--- src/rtl/core_pkg.sv ---
// core_pkg: constants, fetch state encoding and instruction field positions shared across the core
package core_pkg;
  localparam logic [15:0] PC_STEP = 16'd2;
  localparam logic [15:0] RESET_PC_DEF = 16'h0000;
  typedef enum logic [1:0] {IDLE, REQ, DROP} fetch_state_e;
  localparam int OPC_HI = 15;
  localparam int OPC_LO = 12;
  localparam int REG1_HI = 11;
  localparam int REG1_LO = 8;
  localparam int REG2_HI = 7;
  localparam int REG2_LO = 4;
  localparam int RES_HI = 3;
  localparam int RES_LO = 0;
  localparam int OFF_HI = 7;
  localparam int OFF_LO = 0;
endpackage

--- src/rtl/fetch_queue.sv ---
// fetch_queue: 2-entry FIFO of {ins, pc} with registered head
// Ports: clk, clr (async reset), push/din_*, pop, flush, cnt (0..2), head_ins/head_pc
module fetch_queue (
  input  logic        clk,
  input  logic        clr,
  input  logic        push,
  input  logic        pop,
  input  logic        flush,
  input  logic [15:0] din_ins,
  input  logic [15:0] din_pc,
  output logic [1:0]  cnt,
  output logic [15:0] head_ins,
  output logic [15:0] head_pc
);
  logic [15:0] tail_ins, tail_pc;
  logic load_head, shift, load_tail;
  // data lands in the head slot when the queue is empty or its only entry leaves this cycle
  assign load_head = push && (cnt == 2'd0 || (cnt == 2'd1 && pop));
  assign shift = pop && cnt == 2'd2;
  assign load_tail = push && !load_head;
  always_ff @(posedge clk or posedge clr)
    if (clr) begin
      cnt <= 2'd0;
      head_ins <= 16'd0;
      head_pc <= 16'd0;
      tail_ins <= 16'd0;
      tail_pc <= 16'd0;
    end else if (flush) begin
      cnt <= 2'd0;
    end else begin
      cnt <= cnt + {1'b0, push} - {1'b0, pop};
      if (load_head) begin
        head_ins <= din_ins;
        head_pc <= din_pc;
      end else if (shift) begin
        head_ins <= tail_ins;
        head_pc <= tail_pc;
      end
      if (load_tail) begin
        tail_ins <= din_ins;
        tail_pc <= din_pc;
      end
    end
endmodule

--- src/rtl/fetch_unit.sv ---
// fetch_unit: PC owner issuing req/ack instruction fetches into a 2-entry queue, with redirect/flush
// Ports: clk, clr (async reset); redirect/redirect_addr from execute; imem_req/imem_addr/imem_ack/imem_rdata
// to memory; out_valid/out_ready/out_ins/out_pc to decode; align_err pulses on an odd redirect target
module fetch_unit
  import core_pkg::*;
#(
  parameter logic [15:0] RESET_PC = RESET_PC_DEF
) (
  input  logic        clk,
  input  logic        clr,
  input  logic        redirect,
  input  logic [15:0] redirect_addr,
  output logic        imem_req,
  output logic [15:0] imem_addr,
  input  logic        imem_ack,
  input  logic [15:0] imem_rdata,
  output logic        out_valid,
  input  logic        out_ready,
  output logic [15:0] out_ins,
  output logic [15:0] out_pc,
  output logic        align_err
);
  fetch_state_e state;
  logic [15:0] req_addr, fetch_pc, tgt, nxt_pc;
  logic [1:0] cnt, cnt_next;
  logic push, pop, room;
  assign tgt = {redirect_addr[15:1], 1'b0};
  assign nxt_pc = req_addr + PC_STEP;
  assign push = state == REQ && imem_ack && !redirect;
  // a redirect flushes the queue, so a same-cycle pop consumes nothing
  assign pop = out_valid && out_ready && !redirect;
  assign cnt_next = redirect ? 2'd0 : cnt + {1'b0, push} - {1'b0, pop};
  // only issue when the returning word is guaranteed a queue slot
  assign room = cnt_next < 2'd2;
  assign imem_req = state != IDLE;
  assign imem_addr = req_addr;
  assign out_valid = cnt != 2'd0;
  always_ff @(posedge clk or posedge clr)
    if (clr) begin
      state <= IDLE;
      req_addr <= RESET_PC;
      fetch_pc <= RESET_PC;
      align_err <= 1'b0;
    end else begin
      align_err <= redirect && redirect_addr[0];
      if (redirect) begin
        fetch_pc <= tgt;
        // an unacked request must keep its address; its data is dropped when it returns
        if (state != IDLE && !imem_ack) state <= DROP;
        else begin
          state <= REQ;
          req_addr <= tgt;
        end
      end else if (state == IDLE || imem_ack) begin
        state <= room ? REQ : IDLE;
        req_addr <= state == REQ ? nxt_pc : fetch_pc;
        if (state == REQ) fetch_pc <= nxt_pc;
      end
    end
  fetch_queue u_queue (
    .clk(clk),
    .clr(clr),
    .push(push),
    .pop(pop),
    .flush(redirect),
    .din_ins(imem_rdata),
    .din_pc(req_addr),
    .cnt(cnt),
    .head_ins(out_ins),
    .head_pc(out_pc)
  );
endmodule

--- config.mk ---
export PLATFORM = ihp-sg13g2
export DESIGN_NAME = fetch_unit
export DESIGN_NICKNAME = d
export VERILOG_FILES = /design/src/rtl/core_pkg.sv /design/src/rtl/fetch_queue.sv /design/src/rtl/fetch_unit.sv
export SDC_FILE = /design/constraint.sdc
export NUM_CORES = 1
export LEC_CHECK = 0
export BUFFER_PORTS_ARGS = -buffer_cell sg13g2_buf_2
export CAP_MARGIN = 20
export CORE_ASPECT_RATIO = 0.9
export CORE_MARGIN = 22
export CORE_UTILIZATION = 35
export CTS_CLUSTER_SIZE = 8
export DETAILED_ROUTE_END_ITERATION = 16
export GPL_ROUTABILITY_DRIVEN = 0
export PLACE_DENSITY = 0.52
export SYNTH_ARGS = -nofsm -noshare
export SYNTH_HDL_FRONTEND = slang
export SYNTH_HIERARCHICAL = 1
export SYNTH_SLANG_ARGS = --single-unit
--- constraint.sdc ---
create_clock -name clk -period 4.42 [get_ports clk]
set_input_delay 0.663 -clock clk [delete_from_list [all_inputs] [get_ports clk]]
set_output_delay 0.663 -clock clk [all_outputs]
set_load 0.02 [all_outputs]
Word level (Yosys, flattened, before mapping)
Cells that the tools add are included.
Widths: inputs -> output; s select.
{"block": "totals", "register_bits": 101, "input_bits": 37, "word_cells": 56}
{"block": "op_classes", "add_sub_neg": 3, "order_cmp": 1, "eq_ne": 4, "mux": 14, "n_bitwise": 1, "n_reduce_logical": 24}
{"cell": "$mux 16", "count": 9}
{"cell": "$add 16x2->16 const B", "count": 1}
{"cell": "$logic_and 1x1->1", "count": 10}
{"cell": "$mux 2", "count": 4}
{"cell": "$reduce_bool 2->1", "count": 4}
{"cell": "$reduce_and 2->1", "count": 3}
{"cell": "$eq 2x1->1 const B", "count": 2}
{"cell": "$logic_not 2->1", "count": 2}
{"cell": "$logic_not 1->1", "count": 3}
{"cell": "$add 2x1->2", "count": 1}
{"cell": "$eq 2x2->1 const B", "count": 1}
{"cell": "$logic_or 1x1->1", "count": 2}
{"cell": "$lt 2x2->1 const B", "count": 1}
{"cell": "$ne 2x2->1 const B", "count": 1}
{"cell": "$sub 2x1->2", "count": 1}
{"cell": "$mux 1", "count": 1}
{"cell": "$not 1->1", "count": 1}

Depth between registers and ports, before layout
Gate-level depths: netlist (run 1).
{"block": "depth", "depth_word": 10, "ltp_mapped": 10, "depth_no_buf": 8}

Modules after synthesis
The synthesis (run 1) kept the hierarchy.
{"module": "fetch_queue", "n_inst": 1, "cells_each": 190, "area_per_inst_um2": 5470.3, "seq_area_each_um2": 3233.3}
{"module": "fetch_unit", "n_inst": 1, "cells_each": 234, "area_per_inst_um2": 3659.2, "seq_area_each_um2": 1714.6}

Worst setup path after synthesis (run 1)
No wires, ideal clock.
{"block": "synth_timing", "path_kind": "input to register", "start": "input redirect", "end": "register u_queue.head_pc[12]", "t_arrival_ps": 2002, "slack_ps": 2296, "path_stages": 10, "n_path_buf": 5, "path_cell_list": "buf_1 buf_1 buf_1 nor3_1 nand2b_2 and2_1 buf_8 buf_16 mux2_1 mux2_1"}
{"block": "synth_between", "elab_chain_len": 7}
{"element": "start, declared", "line_no": "fetch_unit.sv:11", "text": "input logic redirect,"}
{"element": "$logic_not 1->1 *", "line_no": "fetch_unit.sv:31", "text": "assign pop = out_valid && out_ready && !redirect;"}
{"element": "$logic_and 1x1->1 *", "line_no": "fetch_unit.sv:31"}
{"element": "net pop", "line_no": "fetch_unit.sv:26", "text": "logic push, pop, room;"}
{"element": "$logic_and 1x1->1", "line_no": "fetch_queue.sv:18", "text": "assign load_head = push && (cnt == 2'd0 || (cnt == 2'd1 && pop));"}
{"element": "$logic_or 1x1->1", "line_no": "fetch_queue.sv:18"}
{"element": "$logic_and 1x1->1", "line_no": "fetch_queue.sv:18"}
{"element": "$reduce_bool 2->1 (no line)"}
{"element": "$reduce_and 2->1 (no line)"}
{"element": "end signal, assigned", "line_no": "fetch_queue.sv:34", "text": "head_pc <= din_pc;"}
{"element": "end signal, assigned", "line_no": "fetch_queue.sv:37", "text": "head_pc <= tail_pc;"}
{"element": "end, declared", "line_no": "fetch_queue.sv:13", "text": "output logic [15:0] head_pc"}
The timed path passes the listed nets; every way through them passes the cells marked *.
A chain may end at the register's enable or synchronous reset.

Worst setup path after layout (run 1)
{"block": "layout_timing", "start": "register state[0]", "end": "register u_queue.head_ins[15]"}
{"block": "layout_between", "elab_chain_len": 6}
{"element": "start, declared", "line_no": "fetch_unit.sv:23", "text": "fetch_state_e state;"}
{"element": "start signal, assigned", "line_no": "fetch_unit.sv:55", "text": "state <= room ? REQ : IDLE;"}
{"element": "$eq 2x1->1 *", "line_no": "fetch_unit.sv:29", "text": "assign push = state == REQ && imem_ack && !redirect;"}
{"element": "$logic_and 1x1->1 * (2 in a row)", "line_no": "fetch_unit.sv:29"}
{"element": "net push", "line_no": "fetch_unit.sv:26"}
{"element": "$logic_and 1x1->1 *", "line_no": "fetch_queue.sv:18"}
{"element": "$reduce_bool 2->1 (no line)"}
{"element": "$reduce_and 2->1 (no line)"}
{"element": "end signal, assigned", "line_no": "fetch_queue.sv:33", "text": "head_ins <= din_ins;"}
{"element": "end signal, assigned", "line_no": "fetch_queue.sv:36", "text": "head_ins <= tail_ins;"}
{"element": "end, declared", "line_no": "fetch_queue.sv:12", "text": "output logic [15:0] head_ins,"}
Marked as above.

==> reports/results.ini, run 1 <==
[grt]
grt_max_degree = 17
gr-total-overflow = 0
grt_pass1_vias = 3894
grt.total_usage_pct = 5.70
grt_pass1_wl_um = 26800
antenna_found_initial = 0

[placed_design]
hpwl_um = 13800
port_buffers = 87
dp.cells = 531

[timing]
setup_tns_ns = 0
setup-violations-final = 0
slew_violations = 0
hold_viol = 0
final.min_clock_period_ns = 2.42
period_share_pct = 54.7
rsz0062_at_grt = false
slew-limit-headroom_pct = 81.2
skew_ns = 0.00544
tightestPinTransition_ns = 0.472
fanout_violations = 1
fmaxAchievable_mhz = 414

[cts]
numCtsBuffers = 17
clock_path_buffers = 2
postCtsSetupBuffers = 0
cts_sinks = 101
cts_htree_levels = 4
clk_pin_slew_ns = 0.03
holdBufCountCts = 0
clock-root-buffer = buf_8
cts_tree = done
clk_latency_ns = 0.30
cts.repair.resized = 0

[setup_path]
endpoint_kind = flip-flop
path_class = flip-flop to flip-flop
path_common_cell = buf_1
arrival_ns = 2.60
cp_max_fo = 8
path_buf_inv = 4
crit_family = simple AND/OR/NAND/NOR gates
cp-start-kind = flip-flop
slowest_stage = nor2b_1
cp_data_required_time_ns = 4.60
slowest_delay_ns = 0.26
cp_cell_sequence = nor2b_1 -> and2_1 -> nand2b_1 -> inv_1 -> nor2b_2 -> and2_1 -> buf_1 -> buf_1 -> buf_1 -> mux2_1 -> mux2_1

[route]
drt_iter0_drc = 125
num_vias = 3522
finalWirelength_um = 17600
viasPerCell = 6.30
dr.pass1.iters = 4
drc = 0
ant_nets = 0
wl_per_cell_um = 31.5

[outcome]
violations = fanout limit
status = complete, but fails checks

[floorplanning]
die_w_um = 214
row_count = 40
dieArea_mm2 = 0.0423
initial_core_util_pct = 35.5
ioPinCount = 88
dieHeight_um = 197
taps = 0
coreArea_mm2 = 0.0257

[synth]
yosysSeqAreaShare_pct = 54.2
synth_ff_type = dfrbpq_1
synth_top_area_share_pct = 54.2
netlist_area_mm2 = 0.00913
syn_area_per_cell_um2 = 21.5
yosysMostFrequentCell = mux2_1
syn_nets = 461
synth_cell_type_count = 32
synth_area_leader_cell = dfrbpq_1
yosysWarnings = 4
synthCells = 424
synthTopCellsByCount = mux2_1 (107), dfrbpq_1 (101), a21oi_1 (25)
ys_top_cells_by_area = dfrbpq_1 (54%), mux2_1 (21%), a21oi_1 (2.5%)
synth_seq_cells = 101

[final_layout]
fin_nets = 587
n_antenna_cell = 0
drive_above_1_share_pct = 19.5
area_delta_synth_final_pct = 16.4
final_util_pct = 41.4
stdcell_count = 559

[power_and_ir_drop]
power.density_mw_per_mm2 = 301
p_total_mw = 3.20
peakVddDrop_uv = 2560
leakage_nw = 1010

[flow_run]
maxCapViolCount = 0

[min_path]
hold_class = flip-flop to flip-flop

## cell usage in the layout (no fill, tap or decap), types with 7 or more instances in the layout
cell type	count
mux2_1	107
dfrbpq_1	101
buf_2	87
buf_1	43
inv_1	28
a21oi_1	25
nor2_1	22
nand2_1	18
o21ai_1	18
buf_16	16
a22oi_1	14
nand2b_1	10
nor2b_1	9
xnor2_1	9
nand3_1	9
xor2_1	7
nor3_1	7
## routing by layer
metal | share of wire, % | up-vias | global-route usage [%] | routed length (um)
Metal1 | - | 1846 | - | -
Metal2 | 50 | 1625 | 12.7 | 8720
Metal3 | 49 | 51 | 10.2 | 8570
Metal4 | 1.8 | 0 | 0.147 | 318
Metal5 | 0 | - | 0 | 0
## state kept, by name, summed over array words and instances, names as in the netlist
signal	count
align_err	1
fetch_pc	16
imem_addr	16
state	2
u_queue/cnt	2
u_queue/head_ins	16
u_queue/head_pc	16
u_queue/tail_ins	16
u_queue/tail_pc	16
## area by class of cell
| class | count | area [um^2] |
|---|---|---|
| inverter | 17 | 92.5 |
| clock buffer | 17 | 749 |
| clock inverter | 11 | 59.9 |
| multi-input combinational | 283 | 3680 |
| sequential | 101 | 4950 |
| fill | 1529 | 15100 |
| timing repair buffer | 130 | 1100 |
## path summary, 6_finish.rpt
kind                       depth (start not counted)  slack [ns]   startpoint              endpoint
setup / recovery                                  11        2.00     state[0]  u_queue/head_ins[15]
hold / removal                                     2        0.28  fetch_pc[0]          imem_addr[0]
setup reg to reg                                  11        2.00     state[0]  u_queue/head_ins[15]
hold reg to reg                                    2        0.28  fetch_pc[0]          imem_addr[0]
max in group asynchronous                          5        2.93          clr   u_queue/head_pc[13]
min in group asynchronous                          2        0.73          clr   u_queue/tail_ins[9]
## report_power, final
part	total (mW)	internal (mW)	switching [mW]
combinational	0.604	0.324	0.281
clock	0.827	0.549	0.277
sequential	1.77	1.64	0.126
## per-stage QoR
step | setup slack (ns) | hold slack, ns | cell area (um^2)
detailed placement | 1.74 | 0.277 | 9820
global placement | 1.83 | 0.274 | 9820
floorplan | 2.30 | 0.263 | 9130
global route | 1.81 | 0.304 | 10600
CTS | 2.00 | 0.287 | 10600
finish | 2.00 | 0.283 | 10600
## kinds of logic after synthesis
family                 count (synthesis)  synth area share, %
AND/OR/NAND/NOR                       94                 9.14
XOR/XNOR                              16                 2.54
buffers and inverters                 40                 5.51
AO/OA/AOI/OAI                         65                 7.13
flip-flops                           101                 54.2
multiplexers                         108                 21.5
## worst register-to-register path, stage by stage, from the launching register on
cell      delay [ns]
dfrbpq_1        0.21
nor2b_1         0.26
and2_1          0.21
nand2b_1        0.13
inv_1           0.13
nor2b_2         0.14
and2_1          0.21
buf_1           0.20
buf_1           0.24
buf_1           0.26
mux2_1          0.21
mux2_1          0.11
Note: power is estimated with default switching activity, not from simulation.
==> run 2: changes to the inputs <==
Clock period 4.42 ns to 2.3 ns, I/O delays scaled along.
==> run 2 against run 1 <==
Net effect:
- the run still ends with fanout limit unresolved
- clock power up 92%
- sequential power up 92%
- die area unchanged
- cell area up 0.78%
- count of clock-buffer cells in the layout unchanged
- worst hold slack worse by 0.085 ns
- sequential cell count unchanged
- register-to-register slack worse by 1.6 ns
==> reports/results.ini, run 2 (same netlist as run 1, synthesis figures left out) <==
[outcome]
status = complete, but fails checks  ; unchanged
violations = fanout limit  ; unchanged

[grt]
gr-total-overflow = 0  ; unchanged
grt_pass1_vias = 3908  ; was 3894
antenna_found_initial = 0  ; unchanged
grt.total_usage_pct = 5.80  ; was 5.70%
grt_max_degree = 17  ; unchanged
grt_pass1_wl_um = 27400  ; was 26800 um

[power_and_ir_drop]
power.density_mw_per_mm2 = 574  ; was 301 mW/mm^2
peakVddDrop_uv = 4000  ; was 2560 uV
leakage_nw = 1010  ; about the same
p_total_mw = 6.15  ; was 3.20 mW

[setup_path]
cp-start-kind = flip-flop  ; unchanged
timing.rr.end = u_queue/head_pc[4]  ; was u_queue/head_ins[15]
path_class = flip-flop to flip-flop  ; unchanged
cp_data_required_time_ns = 2.48  ; was 4.60 ns
endpoint = u_queue/head_pc[4]  ; was u_queue/head_ins[15]
endpoint_kind = flip-flop  ; unchanged
arrival_ns = 2.09  ; was 2.60 ns
cp_max_fo = 8  ; unchanged
r2r-start = state[0]  ; unchanged
r2r_setup_slack_ns = 0.39  ; was 2.00 ns
crit_start = state[0]  ; unchanged
r2r_cells = 9  ; was 11

[cts]
numCtsBuffers = 17  ; unchanged
clock_path_buffers = 2  ; unchanged
cts_htree_levels = 4  ; unchanged
postCtsSetupBuffers = 0  ; unchanged
clk_pin_slew_ns = 0.03  ; about the same
cts_sinks = 101  ; unchanged
cts.repair.resized = 0  ; unchanged
cts_tree = done  ; unchanged
clock-root-buffer = buf_8  ; unchanged
holdBufCountCts = 0  ; unchanged
clk_latency_ns = 0.30  ; about the same

[final_layout]
seqCellArea_mm2 = 0.00495  ; unchanged
fin_nets = 592  ; was 587
final_cell_mix = mux2_1 (107), dfrbpq_1 (101), buf_2 (91)  ; was mux2_1 (107), dfrbpq_1 (101), buf_2 (87)
n_antenna_cell = 0  ; unchanged
multi_input_area_mm2 = 0.00368  ; unchanged
fillers = 1549  ; was 1529
area_delta_synth_final_pct = 17.3  ; was 16.4%
stdcell_count = 564  ; was 559
final_common_cell = mux2_1  ; unchanged
drive_above_1_share_pct = 20.6  ; was 19.5%

[timing]
slew_violations = 0  ; unchanged
period_share_pct = 82.9  ; was 54.7%
hold_viol = 0  ; unchanged
final.min_clock_period_ns = 1.91  ; was 2.42 ns
slew-limit-headroom_pct = 83.0  ; was 81.2%
fmaxAchievable_mhz = 525  ; was 414 MHz
fanout_violations = 1  ; unchanged
tightestPinTransition_ns = 0.426  ; was 0.472 ns
setup-violations-final = 0  ; unchanged
rsz0062_at_grt = false  ; unchanged
skew_ns = 0.00514  ; was 0.00544 ns
setup_tns_ns = 0  ; unchanged

[floorplanning]
initial_core_util_pct = 35.5  ; unchanged
dieHeight_um = 197  ; unchanged
dieArea_mm2 = 0.0423  ; unchanged
die_w_um = 214  ; unchanged
coreArea_mm2 = 0.0257  ; unchanged
row_count = 40  ; unchanged
taps = 0  ; unchanged
ioPinCount = 88  ; unchanged

[min_path]
hold_class = input port to flip-flop  ; was flip-flop to flip-flop
holdCritStartpoint = redirect_addr[0]  ; was fetch_pc[0]

[route]
dr.pass1.iters = 4  ; unchanged
ant_nets = 0  ; unchanged
drc = 0  ; unchanged
drt_iter0_drc = 90  ; was 125
viasPerCell = 6.16  ; was 6.30
finalWirelength_um = 17800  ; was 17600 um
num_vias = 3475  ; was 3522
wl_per_cell_um = 31.5  ; about the same

[placed_design]
port_buffers = 87  ; unchanged
hpwl_um = 13600  ; was 13800 um
dp.cells = 536  ; was 531

[flow_run]
maxCapViolCount = 0  ; unchanged

-- run 2: changes by cell type in the layout (fill, tap and decap cells not counted) --
cell and delta:
buf_2 +4, buf_1 -2, buf_4 +1, buf_8 +2
-- run 2: final cells by class --
type	count	area share, %
Sequential cell	101	46.2
Clock buffer	17	6.99
Inverter	17	0.864
Timing Repair Buffer	135	11.1
Multi-Input combinational cell	283	34.3
Clock inverter	11	0.559
-- run 2: how the worst min path moves through the flow --
stage / slack (ns) / cells after the start / endpoint
after floorplan: 0.26 / 2 / fetch_pc[10]
after global placement: 0.27 / 2 / imem_addr[0]
after detailed placement: 0.28 / 2 / imem_addr[0]
after CTS: 0.17 / 2 / align_err
after global routing: 0.17 / 2 / align_err
final: 0.20 / 2 / align_err
-- run 2: stage by stage --
stage	setup slack (ns)	area (um^2)	util [%]	hold WS, ns
global route	0.199	10700	41.7	0.171
global placement	0.364	9900	38.6	0.275
floorplan	0.494	9130	-	0.263
finish	0.394	10700	41.7	0.198
detailed placement	0.300	9900	38.6	0.276
CTS	0.369	10700	41.7	0.174
-- run 2: report_power, final --
group | switching (mW) | internal (mW) | total [mW]
sequential | 0.241 | 3.15 | 3.39
combinational | 0.538 | 0.629 | 1.17
clock | 0.531 | 1.06 | 1.59
-- run 2: worst max-delay path, cell delays in order, from the launching register on --
cell      delay [ns]
dfrbpq_1        0.21
nor2b_1         0.17
and2_1          0.18
nand2b_1        0.13
inv_1           0.12
nor2b_2         0.14
a22oi_1         0.09
nor2_2          0.24
buf_1           0.30
mux2_1          0.21
-- run 2: per-layer routing --
metal	vias to the layer above	part of all wire [%]	global-route usage (%)	wire length [um]
Metal1	1853	-	-	-
Metal2	1603	49	12.7	8790
Metal3	19	50	10.6	8810
Metal4	0	0.91	0.0735	162
Metal5	-	0	0	0
==> run 3: changes to the inputs <==
Settings changed: PLACE_DENSITY 0.52 to 0.55.
Clock period 2.3 ns to 1.6 ns, I/O delays scaled along.
==> run 3 against run 2 <==
Net effect:
- the run still ends with fanout limit unresolved
- combinational power increased by 52%
- utilization rose by 0.82 points
- clock skew down 0.0027 ns
- worst hold slack got worse by 0.11 ns
- power increased by 45%
- register-to-register slack lost 0.27 ns
- non-clock buffer count is 24 higher
- critical path type unchanged
- highest routed layer unchanged
==> reports/results.ini, run 3 (same netlist as run 1, synthesis figures left out) <==
[outcome]
status = complete, but fails checks  ; unchanged
violations = fanout limit  ; unchanged

[grt]
gr-total-overflow = 0  ; unchanged
grt_pass1_wl_um = 27200  ; was 27400 um
grt_max_degree = 17  ; unchanged
grt_pass1_vias = 3843  ; was 3908
antenna_found_initial = 0  ; unchanged
grt.total_usage_pct = 5.80  ; unchanged

[placed_design]
port_buffers = 87  ; unchanged
dp.cells = 560  ; was 536
hpwl_um = 13900  ; was 13600 um
pre_cts_slack_ns = 0.0576  ; was 0.300 ns
place_area_mm2 = 0.0101  ; was 0.00990 mm^2

[timing]
hold_viol = 0  ; unchanged
tightestPinTransition_ns = 0.370  ; was 0.426 ns
rsz0062_at_grt = false  ; unchanged
fmaxAchievable_mhz = 677  ; was 525 MHz
slew_violations = 0  ; unchanged
final.min_clock_period_ns = 1.48  ; was 1.91 ns
slew-limit-headroom_pct = 85.3  ; was 83.0%
setup-violations-final = 0  ; unchanged
fanout_violations = 1  ; unchanged
period_share_pct = 92.3  ; was 82.9%
timing.hold.ws_ns = 0.0897  ; was 0.198 ns
setup_tns_ns = 0  ; unchanged
setup_ws_ns = 0.123  ; was 0.394 ns
skew_ns = 0.00249  ; was 0.00514 ns

[final_layout]
fillers = 1546  ; was 1549
multi_input_area_mm2 = 0.00369  ; was 0.00368 mm^2
area_delta_synth_final_pct = 19.7  ; was 17.3%
final_cell_mix = mux2_1 (107), dfrbpq_1 (101), buf_2 (91)  ; unchanged
final_util_pct = 42.5  ; was 41.7%
design_area_mm2 = 0.0109  ; was 0.0107 mm^2
seqCellArea_mm2 = 0.00495  ; unchanged
n_antenna_cell = 0  ; unchanged
final_common_cell = mux2_1  ; unchanged
drive_above_1_share_pct = 20.9  ; was 20.6%
stdcell_count = 588  ; was 564
fin_nets = 616  ; was 592

[setup_path]
arrival_ns = 1.66  ; was 2.09 ns
cp_data_required_time_ns = 1.78  ; was 2.48 ns
r2r_cells = 10  ; was 9
crit_start = state[0]  ; unchanged
cp_max_fo = 8  ; unchanged
endpoint_kind = flip-flop  ; unchanged
path_class = flip-flop to flip-flop  ; unchanged
r2r-start = state[0]  ; unchanged
cp-start-kind = flip-flop  ; unchanged

[floorplanning]
row_count = 40  ; unchanged
dieArea_mm2 = 0.0423  ; unchanged
dieHeight_um = 197  ; unchanged
die_w_um = 214  ; unchanged
initial_core_util_pct = 35.5  ; unchanged
coreArea_mm2 = 0.0257  ; unchanged
ioPinCount = 88  ; unchanged
taps = 0  ; unchanged

[route]
num_vias = 3603  ; was 3475
drc = 0  ; unchanged
viasPerCell = 6.13  ; was 6.16
drt_iter0_drc = 136  ; was 90
wl_per_cell_um = 30.6  ; was 31.5 um
ant_nets = 0  ; unchanged
dr.pass1.iters = 4  ; unchanged
finalWirelength_um = 18000  ; was 17800 um

[min_path]
hold_class = input port to flip-flop  ; unchanged
holdCritStartpoint = redirect_addr[0]  ; unchanged
holdPathStages = 2  ; unchanged

[cts]
clock_path_buffers = 2  ; unchanged
postCtsSetupBuffers = 0  ; unchanged
holdBufCountCts = 0  ; unchanged
numCtsBuffers = 17  ; unchanged
clk_latency_ns = 0.30  ; about the same
cts_sinks = 101  ; unchanged
clock-root-buffer = buf_8  ; unchanged
cts_tree = done  ; unchanged
cts_htree_levels = 4  ; unchanged
clk_pin_slew_ns = 0.03  ; about the same
cts.repair.resized = 0  ; unchanged

[power_and_ir_drop]
leakage_nw = 993  ; was 1010 nW
peakVddDrop_uv = 5810  ; was 4000 uV
p_total_mw = 8.91  ; was 6.15 mW
power.density_mw_per_mm2 = 815  ; was 574 mW/mm^2

[flow_run]
maxCapViolCount = 0  ; unchanged

-- run 3: layout make-up --
| type | instances | area share (%) |
|---|---|---|
| sequential | 101 | 45.3 |
| inverter | 17 | 0.864 |
| multi-input combinational | 283 | 33.8 |
| timing repair buffer | 159 | 12.6 |
| clock inverter | 11 | 0.548 |
| clock buffer | 17 | 6.86 |
-- run 3: worst max-delay path, cell delays in order, from the launching register on --
cell and delay (ns):
dfrbpq_1 0.21, nor2b_2 0.12, and2_2 0.14, nand2b_1 0.08
inv_1 0.05, nor2b_2 0.11, and2_1 0.13, buf_8 0.10
buf_4 0.13, mux2_1 0.17, mux2_1 0.11
-- run 3: power by group --
part	switching (mW)	internal [mW]
registers	0.304	4.53
clock network	0.782	1.52
logic	0.844	0.932
-- run 3: final timing paths --
path                            slack [ns]                    to
worst max-delay path                  0.12   u_queue/head_ins[4]
worst max register to register        0.12   u_queue/head_ins[4]
max in group asynchronous             0.86   u_queue/tail_ins[2]
min in group asynchronous             0.25  u_queue/head_ins[12]
worst min-delay path                  0.09             align_err
worst min register to register        0.30          fetch_pc[10]
-- run 3: layer usage --
layer / wire [um] / vias to the layer above / global-route usage, %
Metal1: - / 1902 / -
Metal2: 9570 / 1653 / 13.9
Metal3: 8210 / 48 / 9.71
Metal4: 221 / 0 / 0
Metal5: 0 / - / 0
